$ cat config.mk
export PLATFORM = asap7
export DESIGN_NAME = pl_rv32_fetch_unit
export DESIGN_NICKNAME = d
export VERILOG_FILES = /design/src/rtl/pl_rv32_fetch_unit.sv
export SDC_FILE = /design/constraint.sdc
export NUM_CORES = 1
export LEC_CHECK = 0
export BUFFER_PORTS_ARGS = -buffer_cell BUFx2_ASAP7_75t_R
export CAP_MARGIN = 10
export CORE_ASPECT_RATIO = 0.75
export CORE_UTILIZATION = 30
export CORNER = TC
export CTS_BUF_LIST = BUFx2_ASAP7_75t_R BUFx4_ASAP7_75t_R BUFx8_ASAP7_75t_R
export CTS_CLUSTER_SIZE = 10
export DETAILED_ROUTE_END_ITERATION = 6
export GPL_ROUTABILITY_DRIVEN = 1
export PLACE_DENSITY = 0.46
export SLEW_MARGIN = 20
export SYNTH_ARGS = -nofsm -noshare
export SYNTH_HDL_FRONTEND = slang
export SYNTH_SLANG_ARGS = --single-unit
$ cat constraint.sdc
# times in ps, capacitances in fF
create_clock -name clk -period 360 [get_ports clk]
set_input_delay 72 -clock clk [delete_from_list [all_inputs] [get_ports clk]]
set_output_delay 72 -clock clk [all_outputs]
set_load 0.5 [all_outputs]
$ cat src/rtl/pl_rv32_fetch_unit.sv
// ============================================================================
// pl_rv32_fetch_unit
// ----------------------------------------------------------------------------
// Instruction fetch stage of the RV32 pipeline.
//
// The unit holds the PC and requests one instruction word at a time from
// instruction memory. Responses are pushed into a small in-order buffer. The
// head of the buffer is presented to decode with its fields already sliced
// out. A redirect from execute flushes the buffer, discards any response
// still in flight and restarts fetch at the redirect target.
//
// Parameters
//   RESET_VECTOR     PC after reset (word aligned)
//   BUF_DEPTH        instruction buffer entries, 1 or 2
//
// Ports
//   clk              clock, rising edge
//   rst_n            asynchronous active-low reset
//   imem_req_valid   request valid (forced low while rst_n is low)
//   imem_req_ready   memory accepts the request
//   imem_addr        word address of the request, always equal to the PC
//   imem_rsp_valid   single-cycle, in-order response strobe
//   imem_rsp_data    instruction word of the response
//   redirect_valid   execute-stage redirect (branch / jump)
//   redirect_target  new PC
//   id_valid         head instruction valid
//   id_ready         decode consumes the head instruction
//   id_instr         head instruction word
//   id_pc            PC of the head instruction
//   id_opcode/funct3/rd/rs1/rs2   fields sliced from id_instr
//   fetch_fault      sticky misaligned-redirect fault
//
// Configuration macro
//   FETCH_MISALIGN_TRAP_EN
//     defined   : a redirect to a target with bits [1:0] != 0 sets
//                 fetch_fault and parks fetch in FAULT until an aligned
//                 redirect or reset
//     undefined : target bits [1:0] are silently cleared; fetch_fault is 0
// ============================================================================
`timescale 1ns/1ps

module pl_rv32_fetch_unit #(
   parameter logic [31:0] RESET_VECTOR = 32'h0000_0000,
   parameter int unsigned BUF_DEPTH    = 2
) (
   input  logic        clk,
   input  logic        rst_n,
   output logic        imem_req_valid,
   input  logic        imem_req_ready,
   output logic [31:0] imem_addr,
   input  logic        imem_rsp_valid,
   input  logic [31:0] imem_rsp_data,
   input  logic        redirect_valid,
   input  logic [31:0] redirect_target,
   output logic        id_valid,
   input  logic        id_ready,
   output logic [31:0] id_instr,
   output logic [31:0] id_pc,
   output logic [6:0]  id_opcode,
   output logic [2:0]  id_funct3,
   output logic [4:0]  id_rd,
   output logic [4:0]  id_rs1,
   output logic [4:0]  id_rs2,
   output logic        fetch_fault
);

   localparam logic [1:0] LP_DEPTH = BUF_DEPTH[1:0];

   typedef enum logic [1:0] {
      ST_IDLE  = 2'd0,
      ST_WAIT  = 2'd1,
      ST_DROP  = 2'd2
`ifdef FETCH_MISALIGN_TRAP_EN
      ,ST_FAULT = 2'd3
`endif
   } state_t;

   state_t      r_state;
   logic [31:0] r_pc;
   logic [31:0] r_req_pc;
   logic [1:0]  r_count;
   logic [31:0] r_buf_instr [2];
   logic [31:0] r_buf_pc    [2];

   logic [31:0] w_tgt_aligned;
   logic        w_req_valid;
   logic        w_req_fire;
   logic        w_id_valid;
   logic        w_pop;
   logic        w_push;
   logic        w_wr_hi;
   state_t      w_after_rsp;

   assign w_tgt_aligned = {redirect_target[31:2], 2'b00};

`ifdef FETCH_MISALIGN_TRAP_EN
   logic r_fault;
   logic w_tgt_mis;
   logic w_fault_nxt;

   assign w_tgt_mis   = (redirect_target[1:0] != 2'b00);
   // A redirect rewrites the fault flag; otherwise it is sticky.
   assign w_fault_nxt = redirect_valid ? w_tgt_mis : r_fault;
   // Where the FSM lands once nothing is outstanding any more.
   assign w_after_rsp = w_fault_nxt ? ST_FAULT : ST_IDLE;
   assign fetch_fault = r_fault;
`else
   logic [1:0] w_unused_tgt_lsb;

   assign w_unused_tgt_lsb = redirect_target[1:0];
   assign w_after_rsp      = ST_IDLE;
   assign fetch_fault      = 1'b0;
`endif

   // A request may only go out when nothing is outstanding and the
   // response is guaranteed a free buffer slot (count taken before any pop).
   assign w_req_valid = rst_n && (r_state == ST_IDLE) && !redirect_valid &&
                        (r_count < LP_DEPTH);
   assign w_req_fire  = w_req_valid && imem_req_ready;
   assign w_id_valid  = (r_count != 2'd0);
   assign w_pop       = w_id_valid && id_ready;
   assign w_push      = (r_state == ST_WAIT) && imem_rsp_valid;
   // Push slot is the first free entry after this cycle's pop shifts the FIFO.
   assign w_wr_hi     = ((r_count - {1'b0, w_pop}) == 2'd1);

   assign imem_req_valid = w_req_valid;
   assign imem_addr      = r_pc;

   assign id_valid  = w_id_valid;
   assign id_instr  = r_buf_instr[0];
   assign id_pc     = r_buf_pc[0];
   assign id_opcode = r_buf_instr[0][6:0];
   assign id_funct3 = r_buf_instr[0][14:12];
   assign id_rd     = r_buf_instr[0][11:7];
   assign id_rs1    = r_buf_instr[0][19:15];
   assign id_rs2    = r_buf_instr[0][24:20];

   // ------------------------------------------------------------------------
   // Request FSM and PC
   // ------------------------------------------------------------------------
   always_ff @(posedge clk or negedge rst_n) begin
      if (!rst_n) begin
         r_state  <= ST_IDLE;
         r_pc     <= {RESET_VECTOR[31:2], 2'b00};
         r_req_pc <= 32'h0;
`ifdef FETCH_MISALIGN_TRAP_EN
         r_fault  <= 1'b0;
`endif
      end else if (redirect_valid) begin
         r_pc <= w_tgt_aligned;
`ifdef FETCH_MISALIGN_TRAP_EN
         r_fault <= w_tgt_mis;
`endif
         // An outstanding request keeps us in DROP until its response shows
         // up; a response in this very cycle is simply discarded.
         if (((r_state == ST_WAIT) || (r_state == ST_DROP)) && !imem_rsp_valid)
            r_state <= ST_DROP;
         else
            r_state <= w_after_rsp;
      end else begin
         case (r_state)
            ST_IDLE: begin
               if (w_req_fire) begin
                  r_req_pc <= r_pc;
                  r_pc     <= r_pc + 32'd4;
                  r_state  <= ST_WAIT;
               end
            end
            ST_WAIT: begin
               if (imem_rsp_valid)
                  r_state <= ST_IDLE;
            end
            ST_DROP: begin
               if (imem_rsp_valid)
                  r_state <= w_after_rsp;
            end
`ifdef FETCH_MISALIGN_TRAP_EN
            ST_FAULT: r_state <= ST_FAULT;
`endif
            default: r_state <= ST_IDLE;
         endcase
      end
   end

   // ------------------------------------------------------------------------
   // Instruction buffer: entry 0 is always the head, a pop shifts entry 1 down
   // ------------------------------------------------------------------------
   always_ff @(posedge clk or negedge rst_n) begin
      if (!rst_n) begin
         r_count        <= 2'd0;
         r_buf_instr[0] <= 32'h0;
         r_buf_instr[1] <= 32'h0;
         r_buf_pc[0]    <= 32'h0;
         r_buf_pc[1]    <= 32'h0;
      end else if (redirect_valid) begin
         r_count <= 2'd0;
      end else begin
         r_count <= r_count + {1'b0, w_push} - {1'b0, w_pop};
         if (w_pop) begin
            r_buf_instr[0] <= r_buf_instr[1];
            r_buf_pc[0]    <= r_buf_pc[1];
         end
         // Placed after the shift so a push into slot 0 wins over it.
         if (w_push) begin
            if (w_wr_hi) begin
               r_buf_instr[1] <= imem_rsp_data;
               r_buf_pc[1]    <= r_req_pc;
            end else begin
               r_buf_instr[0] <= imem_rsp_data;
               r_buf_pc[0]    <= r_req_pc;
            end
         end
      end
   end

endmodule
After elaboration in Yosys (flattened, before gate mapping)
Index checks and enable logic that the tools add are counted.

cells by class
  div/mod/pow operators = 0
  mux-type cells = 17
  magnitude comparators = 1
  reduce and logical (&&, ||, !) cells = 19
  equal/unequal tests = 5
  add/sub/neg operators = 4
  shift-type cells = 0
  bitwise gates (word level) = 1
  multiply operators = 0

operators with widths
  kind                                                             count
  32-bit two-way mux                                               9
  64-bit two-way mux                                               2
  32-bit by 3-bit adder with 32-bit output, second input constant  1
  2-bit two-way mux                                                5
  1-bit logical AND                                                7
  3-bit AND reduction                                              2
  2-bit nonzero test                                               3
  2-bit by 1-bit == test with 1-bit output, second input constant  2
  2-bit case mux with 2 select lines                               1
  2-bit AND reduction                                              2
  2-bit by 1-bit subtractor with 2-bit output                      2
  3-bit by 1-bit != test with 1-bit output, second input constant  1
  3-bit != test, second input constant                             1
  2-bit by 1-bit adder with 2-bit output                           1
  2-bit == test, second input constant                             1
  1-bit logical NOT                                                2
  2-bit logical NOT                                                1
  2-bit < comparator, second input constant                        1
  2-bit OR reduction                                               1
  1-bit logical OR                                                 1
  1-bit NOT                                                        1

word-level totals
  memories kept = 0
  bits in read-only memories = 0
  bits of input ports = 70
  latch bits = 0
  bits in registers = 196
  output and inout port bits = 124
  memory bits (writable) = 0

Logic depth before layout (Yosys ltp)
Gate-level depths: netlist of run 1.

  word-level depth = 8
  gate-level depth with buffers = 8

Least setup slack after synthesis of run 1
Ideal clock, no wire load.

  path type = register to register
  start = register r_pc[2], in the netlist imem_addr[2]
  end = register r_pc[25], in the netlist imem_addr[25]
  library setup time = 21.4 ps
  stages on the path, launching flop included = 7
  arrival = 295.4 ps
  slack = 43.2 ps
  required time = 338.6 ps
  clock period less this slack = 316.8 ps
  cells stage by stage = DFFASRHQNx1 OR3x2 OR5x1 BUFx6f NOR3x1 AND5x1 AO221x1

on the way
  word-level cells in the longest chain between the ends = 4

RTL lines
  item                                      line  text
  from (decl)                               79    logic [31:0] r_pc;
  from (signal assigned)                    144   r_pc <= {RESET_VECTOR[31:2], 2'b00};
  from (signal assigned)                    150   r_pc <= w_tgt_aligned;
  from (signal assigned)                    165   r_pc <= r_pc + 32'd4;
  32-bit by 3-bit adder with 32-bit output  165
  32-bit two-way mux                        163   if (w_req_fire) begin
  32-bit two-way mux                        161   case (r_state)
  32-bit two-way mux                        149   end else if (redirect_valid) begin

Every way passes these cells. The select of a mux whose other input is x is not followed.
A chain may end at the register's enable or synchronous reset.

Worst setup path after layout of run 1
  start = register r_pc[4], in the netlist imem_addr[4]
  end = register r_pc[25], in the netlist imem_addr[25]

The elaborated chain is that of the path after synthesis.

==> results of run 1 <==
kinds of logic after synthesis:
logic type             after synthesis
buffers and inverters              346
AO/OA/AOI/OAI                      234
flip-flops                         189
XOR/XNOR                             4
AND/OR/NAND/NOR                    180
other                                2
sequential cells by signal, summed over array words and instances (netlist names):
name / count
id_instr: 32
r_buf_instr: 32
id_pc: 31
imem_addr: 30
r_buf_pc: 30
r_req_pc: 30
r_count: 2
r_state: 2
cell usage in the layout (no fill, tap or decap), types with 4 or more instances in the layout:
cell type,n
OR3x1_ASAP7_75t_R,13
BUFx2_ASAP7_75t_R,187
BUFx8_ASAP7_75t_R,17
NAND2x1_ASAP7_75t_R,89
NOR2x1_ASAP7_75t_R,9
NOR3x1_ASAP7_75t_R,6
OA21x2_ASAP7_75t_R,92
INVx1_ASAP7_75t_R,197
BUFx3_ASAP7_75t_R,30
TIEHIx1_ASAP7_75t_R,189
OA222x2_ASAP7_75t_R,62
AND3x1_ASAP7_75t_R,8
OAI21x1_ASAP7_75t_R,6
AND4x1_ASAP7_75t_R,5
OR4x1_ASAP7_75t_R,21
OR2x2_ASAP7_75t_R,4
AO221x1_ASAP7_75t_R,11
OA211x2_ASAP7_75t_R,4
AND2x2_ASAP7_75t_R,12
DFFASRHQNx1_ASAP7_75t_R,189
OR5x1_ASAP7_75t_R,7
BUFx6f_ASAP7_75t_R,11
AO21x1_ASAP7_75t_R,37
AOI21x1_ASAP7_75t_R,7
AO32x1_ASAP7_75t_R,11
final timing paths:
check,endpoint,slack (ps)
min in group asynchronous,r_req_pc[25],24
worst min register to register,r_req_pc[22],58
worst max register to register,imem_addr[25],36
worst max-delay path,imem_addr[25],36
max in group asynchronous,imem_addr[26],145
worst min-delay path,r_count[0],21
worst max-delay path, cell delays in order (launching register included):
cell                     delay, ps
DFFASRHQNx1_ASAP7_75t_R         64
OR3x2_ASAP7_75t_R               49
OR5x1_ASAP7_75t_R               53
BUFx6f_ASAP7_75t_R              29
NOR3x1_ASAP7_75t_R              35
AND5x1_ASAP7_75t_R              47
AO221x1_ASAP7_75t_R             21
area by class of cell:
type	count	area, µm²
inverter	197	8.62
clock buffer	17	2.97
clock inverter	15	2.58
tap	136	3.97
sequential	189	71.6
tie	192	8.40
timing repair buffer	229	18.0
multi-input combinational	418	46.7
fill	2262	291
power by group through the flow:
| stage | registers [mW] | clock network, mW | logic (mW) |
|---|---|---|---|
| 6_report | 0.774 | 0.448 | 0.482 |
| 5_1_grt | 0.781 | 0.478 | 0.516 |
| 4_1_cts | 0.775 | 0.461 | 0.492 |
| 3_5_place_dp | 0.791 | 0 | 0.490 |
| 3_3_place_gp | 0.791 | 0 | 0.489 |
| 2_1_floorplan | 0.788 | 0 | 0.386 |
cells in the mapped netlist (all sizes together):
cell,count
AND4,5
NAND2,89
AND2,12
OR3,14
AND5,3
AND3,8
AO32,11
OR4,21
OA222,62
OR2,4
AO221,11
OA21,92
AOI211,1
XNOR2,4
NAND3,2
NOR2,9
OAI21,6
DFFASRHQN,189
TIEHI,1
AOI21,7
OA211,4
BUF,149
TIELO,1
INV,197
AOI221,1
AO21,37
OR5,7
AO22,2
NOR3,6
per-stage QoR:
stage | instances | hold slack (ps) | util, % | power [mW]
after detailed placement | 1361 | 59.0 | 34.6 | 1.28
final | 1393 | 21.0 | 35.9 | 1.70
after CTS | 1393 | 17.1 | 35.9 | 1.73
after floorplan | 1145 | 50.8 | - | 1.17
after global placement | 1361 | 58.3 | 34.6 | 1.28
after global routing | 1393 | 16.6 | 35.9 | 1.77
layer usage:
layer | part of all wire (%) | track usage (%)
M5 | 4.5 | 2.31
M6 | 0 | 0
M4 | 7.8 | 2.59
M7 | 0 | 0
M3 | 45 | 12.9
M2 | 42 | 17.7
==> results list, run 1 <==
- The run finished with clean final reports.
- Cts bufs inserted: 17
- Clock sink total: 189
* Area delta synth->final: 17.9%
- Detail Route Antenna Nets: 0
- The synthesized netlist devotes 0% of its cell area to adder and majority cells.
* FF-to-FF path depth: 6
- Number of placement rows: 68
- Hold-fix buffers, CTS: 0
* First-pass GRT wire length: 4900 µm
- The worst setup path is captured at a flip-flop.
* Initial core utilization: 30.4%
* Hold Crit Depth: 2
- Die footprint: 551 µm²
- Number of slew-limit violations in the final report: 0
* Max Fclk: 3090 MHz
- Setup violations remaining at the end of the flow were counted as 0.
* Distinct cells, synth: 33
- For this run, the number of Yosys warnings is 1.
* Worst Setup SP: imem_addr[4]
* WP data arrival: 373 ps
- Max-slew headroom at the worst pin: 34.4%
- Worst endpoint required time: 409 ps
* Max Buffers Root-to-Sink: 2
* CP max FO: 22
* Wire length per cell after detailed routing: 2.38 µm
* Drt first-iter violations: 238
- TritonCTS built the clock tree.
* Clock Skews: 5.65 ps
- STA classifies the critical path startpoint as a flip-flop.
- Chip Height: 20.6 µm
- At the pin with the least slew margin, the transition time is 210 ps.
- The repair_antennas step left the layout with diodes totalling 0.
- Average cell area after synthesis: 0.145 µm²
* Area leader, netlist: DFFASRHQNx1_ASAP7_75t_R
- The die is 26.8 µm wide.
- After clock tree synthesis, the clock-pin slew on the worst setup and hold paths is 21 ps.
- The clock network is responsible for 26.3% of the overall power.
- Using the TritonRoute via totals, the vias-per-cell ratio works out to 6.92.
* Dominant combinational cell family by area after synthesis: compound AO/OA/AOI/OAI gates
- Detailed routing inserted a total of 9646 vias.
- Fraction of synthesized cell area taken by the top area cell type: 51.9%
- For this block, wires on M2 add up to 1400 µm.
* Final std cell area, no fill: 163 µm²
- IO buf count: 188
- Cells after Synth: 955
- Adding up every negative setup slack in the final design gives 0 ps.
- In this run the cell area measured after placement is 157 µm².
- Flops & latches, synth: 189
- The final number of hold-violating endpoints was 0.
- Total routing resource utilization after global routing: 7.18%
- Share of post-route cells with drive strength above 1: 34.8%
* Final Net Count: 1314
- Number of primary I/O pins: 194
- Setup repair after global routing left no endpoint under its margin.
- DRT Wirelength: 3310 µm
- Via count of the first global-routing pass: 8611
- Synthesized-area fraction occupied by ao, oa, aoi and oai cells: 21.0%
- Worst path setup slack after routing: 35.9 ps
* Combinational cell fraction of total power: 28.3%
- Of the total power, registers draw 45.4%.
- M4 wirelength from detailed routing: 260 µm
- Entering global routing, the biggest net connects 123 pins.
- After clock tree synthesis, the repair step resized 0 gates.
- OpenSTA, run right after detailed placement, puts the worst setup slack at 8.66 ps.
- The worst hold path begins at redirect_valid.
* Number of optimization iterations in the first detailed-route pass: 4
- P per Cell Area: 10500 nW/µm²
- Number of setup buffers added after CTS: 0
- Switching power share of the total: 31.2%
- In the post-synthesis netlist, the biggest area contributors are DFFASRHQNx1_ASAP7_75t_R 52%, OA222x2_ASAP7_75t_R 7.9%, BUFx2_ASAP7_75t_R 7.3%.
* Overflow after GRT: 0
* Final estimated routing congestion in global placement: 0.549
- XOR/XNOR Fraction of Synth Area: 0.486%
* H-tree depth: 4
- Cell Int Power: 1.17 mW
- The routed design uses 1500 µm of M3 wire.
- The cell area that synthesis handed to floorplanning was 138 µm².
* Sequential cell area fraction in the yosys report: 51.9%
- In the routed design, unresolved DRC markers number 0.
* Hold crit path type: in -> reg
- Static leakage: 113 nW
- Clock Tree Root: BUFx8_ASAP7_75t_R
* Final HPWL from detailed placement: 2260 µm
- IR analysis of the VDD net gives a maximum drop of 3770 µV.
- By startpoint and endpoint, the worst setup path is classified as reg -> reg.
- The core region is 454 µm².
* Number of max-cap violations: 0
* R2R Path Start: imem_addr[4]
- At the later pin of the worst-skew pair, clock insertion delay measures 68 ps.
* Fin crit period: 324 ps
- Summing the areas of all and, or, nand and nor instances in the mapped netlist gives 12.3% of the synthesized area.
* Net switching power of the design: 533 µW
- Ratio of final minimum period to clock period: 90.0%
No activity file was read; power rests on OpenSTA's default activity.
==> inputs of run 2 (changes only) <==
- ABC_AREA: default -> 1
- BUFFER_PORTS_ARGS: -buffer_cell BUFx2_ASAP7_75t_R -> default
- CORE_UTILIZATION: 30 -> 27
- DONT_BUFFER_PORTS: default -> 1
- PLACE_DENSITY: 0.46 -> 0.39
==> run 2 against run 1 <==
- first-iteration DRC count is 32% lower
- clock skew is 0.86 ps higher
- clock power is 5.1% higher
- non-clock buffer count is 138 lower
==> results list, run 2 <==
* Share of post-route cells with drive strength above 1: 15.7%
- The flow ran to the end, and the final reports show no timing, DRC or antenna violations.
- The endpoint identified for the worst register-to-register timing path is id_pc[22].
- Sort of element at the start of the critical path: flip-flop
* R2R Path Start: r_count[0]
- The synthesized design contains 189 register bits.
* Detail Route Antenna Nets: 0
- Average via count per standard cell: 6.77
* Hold Path Origin: redirect_target[19]
* Area leader, netlist: DFFASRHQNx1_ASAP7_75t_R
- Hold Crit Depth: 2
- The worst-case IR drop observed on VDD is 4220 µV.
- The number of global-route vias before repair came to 9860.
- For the pin with the worst max-slew slack, the measured transition is 158 ps.
* Latest clock arrival within the worst-skew pair: 72 ps
- Setup repair after global routing left no endpoint under its margin.
- Sum of negative setup slack: 0 ps
- Average cell area after synthesis: 0.135 µm²
- During I/O placement, the number of pins put on the boundary was 194.
* Clock Tree Root: BUFx8_ASAP7_75t_R
* Distinct cells, synth: 25
* Chip Height: 23.6 µm
* Number of setup violations in the final report: 0
- TritonCTS built the clock tree.
* Worst reg2reg setup slack: 34 ps
* Max Fclk: 2990 MHz
* Static leakage: 121 nW
- IO buf count: 0
* Netlist area before placement: 169 µm²
- Top cells by instance count after synthesis: 189 x DFFASRHQNx1_ASAP7_75t_R, 163 x NOR2x1_ASAP7_75t_R, 149 x OAI21x1_ASAP7_75t_R, 147 x BUFx2_ASAP7_75t_R, 138 x INVx1_ASAP7_75t_R
* Cells after Synth: 1248
- Max Buffers Root-to-Sink: 2
* Final hold vios: 0
* Cts bufs inserted: 17
- Clock Skews: 6.50 ps
- Counting cells, the worst reg-to-reg path comes to 8.
- Drt first-iter violations: 162
* Initial core utilization: 27.5%
* Capture endpoint of the worst hold path: imem_addr[19]
- By area the synthesized netlist is led by DFFASRHQNx1_ASAP7_75t_R 42%, OAI21x1_ASAP7_75t_R 10%, AOI21x1_ASAP7_75t_R 9.1%.
- WP data arrival: 262 ps
* Final Net Count: 1448
- Dividing the detail-routed wire length by the instance count gives 2.66 µm.
- Clock transition at path regs: 21 ps
- The first global-routing pass estimated 6290 µm of wire.
* # DRC: 0
* Hold crit path type: in -> reg
* Sequential cell area fraction in the yosys report: 42.5%
- Global routing finished with a remaining overflow of 0.
- The critical path in this run is classified as reg -> out.
- Total routing resource utilization after global routing: 7.17%
- Measured against its own limit, the worst slew margin works out to 50.6%.
- CP max FO: 4
- Number of placement rows: 79
* Final hold slack: 9.25 ps
- Area delta synth->final: 9.57%
- Among all cell types in the netlist, the one instantiated most often is DFFASRHQNx1_ASAP7_75t_R.
- Fillers: 2879
- STA classifies the critical path endpoint as an output port.
- Clock sink total: 189
- After synthesis, the share of flip-flops with an asynchronous set or reset is 100%.
* Final estimated routing congestion in global placement: 0.527
- Fin crit period: 334 ps
- The floorplan step set the die width to 30.9 µm.
- Final HPWL from detailed placement: 2720 µm
* Worst endpoint required time: 288 ps
- Largest net degree at the start of global routing: 154
* Number of vias after detailed routing: 10800
* Core outline area: 614 µm²
- The pre-antenna-repair detailed-routing pass consisted of 4 iterations.
- Fraction of synthesized cell area taken by the top area cell type: 42.5%
- The clock tree synthesis step divided the H-tree into 4 levels.
* Ratio of final minimum period to clock period: 92.9%
- The final layout contains routed wiring with a total length of 4220 µm.
- Diodes inserted: 0
- Commonest cells after routing, fill and taps aside: 189 x DFFASRHQNx1_ASAP7_75t_R, 189 x TIEHIx1_ASAP7_75t_R, 163 x NOR2x1_ASAP7_75t_R, 149 x OAI21x1_ASAP7_75t_R, 138 x INVx1_ASAP7_75t_R
* Die footprint: 729 µm²
* Primary FF master, synth: DFFASRHQNx1_ASAP7_75t_R
* P per Cell Area: 14300 nW/µm²
- Number of slew-limit violations in the final report: 0
- For this run, the number of Yosys warnings is 1.
- Across the run, the number of max-cap violations was 0.
run 2: timing repair:
| action | CTS | global route |
|---|---|---|
| setup buffers | 0 | 0 |
| setup endpoints to repair | 0 | 0 |
| endpoints found under the hold margin | 238 | 11 |
| hold buffers | 58 | 4 |
run 2: power by group:
part	internal, mW	leakage (nW)	switching [mW]	total (mW)
registers	0.931	32.2	0.144	1.08
clock network	0.194	6.38	0.277	0.471
logic	0.414	82.7	0.679	1.09
run 2: how the worst max path moves through the flow:
stage | from | endpoint | slack (ps)
after detailed placement | rst_n | r_req_pc[10] | 5
after floorplan | r_count[0] | id_instr[10] | 63
after global placement | rst_n | r_req_pc[4] | 20
final | r_count[1] | imem_req_valid | 26
after CTS | r_count[1] | imem_req_valid | 17
after global routing | r_count[1] | imem_req_valid | 7
run 2: critical path, cell delays in order (launching register included):
cell                     delay [ps]
DFFASRHQNx1_ASAP7_75t_R          85
NAND2x1_ASAP7_75t_R              36
INVx1_ASAP7_75t_R                15
NAND2x1_ASAP7_75t_R              23
BUFx3_ASAP7_75t_R                24
INVx1_ASAP7_75t_R                 8
run 2: logic make-up (layout without fill, tap and decap cells):
| family | count (synthesis) | in the layout | share of synthesized area, % |
|---|---|---|---|
| xor+xnor | 16 | 16 | 1.52 |
| compound gates | 404 | 404 | 26.7 |
| other cells | 2 | 192 | 0.0519 |
| simple gates | 327 | 327 | 17.7 |
| flops | 189 | 189 | 42.5 |
| buf+inv | 310 | 263 | 11.5 |
run 2: layout make-up:
class                      count  area [µm²]  share of cell area (%)
tie                          192        8.40                    4.55
inverter                     140        6.15                    3.33
tap                          198        5.77                    3.12
sequential                   189        71.6                    38.8
clock inverter                14        3.12                    1.69
clock buffer                  18        3.05                    1.65
multi-input combinational    747        77.5                    41.9
timing repair buffer          91        9.14                    4.95
run 2: routing by layer:
metal,GRT usage [%],vias up,wire (µm)
M6,0,0,0
M7,0,-,0
M1,-,3967,-
M2,17.1,6234,1880
M3,13.6,418,1940
M4,2.65,132,266
M5,1.91,0,140
run 2: metrics by stage:
stage          setup slack, ps  power, mW  std cells  area (µm²)  util, %
2_1_floorplan             62.9       2.19       1438         177        -
3_3_place_gp              20.2       2.17       1491         173     28.1
3_5_place_dp              4.64       2.18       1491         173     28.1
4_1_cts                   16.7       2.68       1581         183     29.8
5_1_grt                   7.29       2.78       1589         185     30.1
6_report                  25.7       2.64       1589         185     30.1
==> inputs of run 3 (changes only) <==
- BUFFER_PORTS_ARGS: default -> -buffer_cell BUFx2_ASAP7_75t_R
- CELL_PAD_IN_SITES_DETAIL_PLACEMENT: default -> 1
- CELL_PAD_IN_SITES_GLOBAL_PLACEMENT: default -> 2
- CORE_ASPECT_RATIO: 0.75 -> 0.7
- DONT_BUFFER_PORTS: 1 -> default
- PLACE_DENSITY: 0.39 -> 0.58
==> run 3 against run 2 <==
- sequential power is essentially flat
- largest cell class unchanged
- register-to-register slack lost 19 ps
- critical path type is now reg -> reg
- die area is essentially flat
- routed wire length grew 2.3%
- utilization grew 0.72 points
- critical path depth grew 3
- combinational power grew 16%
- maximum frequency shrank 3.0%
==> results list, run 3 (synthesized netlist as in run 2, its figures left out) <==
- Final hold vios: 0
- At the worst endpoint, the arrival time is 396 ps.
- RSZ-0062 raised after global routing: false
- The tool flagged a number of max-cap violations equal to 0.
* P per Cell Area: 14500 nW/µm²
* Ratio of final minimum period to clock period: 95.8%
- The root buffer cell chosen for the clock tree is BUFx8_ASAP7_75t_R.
- Routed wl M3: 2030 µm
- Worst reg2reg setup slack: 15 ps
- Final estimated routing congestion in global placement: 0.539
- In this run the tightest slew margin relative to its limit is 38.0%.
- In this run, post-CTS repair resized a total of 0 instances.
- The number of hold buffers added after CTS was 0.
- Number of vias after detailed routing: 11500
- In the routed layout, each cell is associated on average with a via count of 6.72.
- Number of slew-limit violations in the final report: 0
- Post-CTS timing repair inserted 0 buffers for setup.
- Chip width: 31.9 µm
- M4 wirelength from detailed routing: 199 µm
* Diodes inserted: 0
* Overflow after GRT: 0
- Detailed placement ended at an HPWL of 2950 µm.
- Core outline area: 620 µm²
- For the final database, setup skew stands at 5.48 ps.
* Sort of element at the start of the critical path: flip-flop
- STA puts the critical path data required time at 411 ps.
- Worst Setup SP: r_count[0]
- Area delta synth->final: 13.2%
* Number of placement rows: 77
- The floorplan step defined a die boundary enclosing 730 µm².
- 194 I/O pins were placed.
* # DRC: 0
* Post-layout power: 2.76 mW
- Largest vdd supply drop: 5030 µV
- Wires add up to 4320 µm.
* Drt first-iter violations: 215
- Cts bufs inserted: 17
* FF-to-FF path depth: 8
* Chip Height: 22.9 µm
- Via count of the first global-routing pass: 11100
* Slowest stage delay, CP: 84 ps
- Fin crit period: 345 ps
- The H-tree was split into 4 levels.
- IO buf count: 188
- The flow ran to the end, and the final reports show no timing, DRC or antenna violations.
- TritonCTS clock tree: built
* Fillers: 3471
- R2R Path Start: r_count[0]
* Latest clock arrival within the worst-skew pair: 70 ps
* Clock sink total: 189
* Commonest cells after routing, fill and taps aside: 189 x DFFASRHQNx1_ASAP7_75t_R, 189 x TIEHIx1_ASAP7_75t_R, 187 x BUFx2_ASAP7_75t_R, 163 x NOR2x1_ASAP7_75t_R, 149 x OAI21x1_ASAP7_75t_R
- For this run, the detailed router's first-pass iteration total came to 4.
- Max Fclk: 2900 MHz
- The critical path ends at id_pc[1].
- For this design the static power due to leakage is 131 nW.
- Max Buffers Root-to-Sink: 2
- For this configuration, the core starts out at a cell density of 27.2%.
* Final Net Count: 1570
* Slew at the pin closest to its max-slew limit: 199 ps
- In this run the critical register-to-register path is captured at id_pc[1].
* CP max stage cell: DFFASRHQNx1_ASAP7_75t_R
* Wire length per cell after detailed routing: 2.53 µm
- Critical Setup Path Class: reg -> reg
- Global routing used 7.33% of the available tracks across all layers.
* Cell breakdown of the critical path: NAND2x2 > NAND2x2 > INVx2 > OAI21x1 > AND2x2 > OAI21x1 > BUFx6f > AND2x2
* Endpoint kind of the worst setup timing path: flip-flop
- The first global-routing pass estimated 6540 µm of wire.
* Share of post-route cells with drive strength above 1: 22.5%
* Hold crit path type: in -> reg
- In this run the worst path has a maximum fanout of 42.
- Detailed-routing wirelength on M2: 1930 µm
- Number of setup violations in the final report: 0
* Final core utilization: 30.8%
- Sum of negative setup slack: 0 ps
- Clock-pin slew was measured on the worst setup and hold paths at 20 ps.
- Entering global routing, the biggest net connects 78 pins.
* Detail Route Antenna Nets: 0
## run 3: cell count changes in the layout (fill, tap and decap cells not counted), moves of 2 or more
cell,delta
INVx4_ASAP7_75t_R,+3
BUFx2_ASAP7_75t_R,+125
CKINVDCx6p67_ASAP7_75t_R,-3
BUFx12f_ASAP7_75t_R,-2
INVx2_ASAP7_75t_R,+3
INVx3_ASAP7_75t_R,+2
INVx8_ASAP7_75t_R,-2
## run 3: final cells by class
type | instances | area, µm² | area share [%]
inverter | 140 | 6.15 | 3.22
tie | 192 | 8.40 | 4.40
tap | 193 | 5.63 | 2.95
sequential | 189 | 71.6 | 37.5
clock buffer | 18 | 3.05 | 1.60
multi-input combinational | 747 | 77.5 | 40.6
timing repair buffer | 213 | 17.2 | 9.03
clock inverter | 14 | 1.36 | 0.710
## run 3: through the flow
stage                     instances  hold slack [ps]  area (µm²)  worst slack, ps
after CTS                      1706             13.9         191             13.2
after global placement         1674             61.8         187             20.5
final                          1706             20.7         191             15.2
after detailed placement       1674             62.0         187             17.6
after floorplan                1438             50.8         177             62.9
after global routing           1706             12.6         191             2.69
## run 3: per-layer routing
metal | track usage, % | vias up | part of all wire [%]
M5 | 2.17 | 2 | 3.5
M1 | - | 4211 | -
M7 | 0 | - | 0
M2 | 17.8 | 6685 | 45
M4 | 1.98 | 169 | 4.6
M3 | 14.0 | 395 | 47
M6 | 0 | 0 | 0
## run 3: worst max-delay path: cells and delay by family, from the launching register on
kind / cells / cell delay, ps
DFF: 1 / 84
and+or+nand+nor: 4 / 116
buffers and inverters: 2 / 65
AOI/OAI and AO/OA: 2 / 45
## run 3: worst min path at each step
| stage | slack [ps] | startpoint | end | cells past startpoint |
|---|---|---|---|---|
| 2_1_floorplan | 51 | rst_n | id_instr[0] | 0 |
| 3_3_place_gp | 62 | r_state[0] | r_state[0] | 1 |
| 3_5_place_dp | 62 | r_state[0] | r_state[0] | 1 |
| 4_1_cts | 14 | redirect_target[7] | imem_addr[7] | 3 |
| 5_1_grt | 13 | redirect_target[7] | imem_addr[7] | 3 |
| 6_report | 21 | redirect_target[27] | imem_addr[27] | 3 |
## run 3: power breakdown
| part | switching [mW] | leakage, nW | total, mW | internal (mW) |
|---|---|---|---|---|
| logic | 0.727 | 93.6 | 1.26 | 0.531 |
| clock network | 0.247 | 5.42 | 0.427 | 0.180 |
| registers | 0.147 | 32.2 | 1.08 | 0.932 |
| total | 1.12 | 131 | 2.76 | 1.64 |
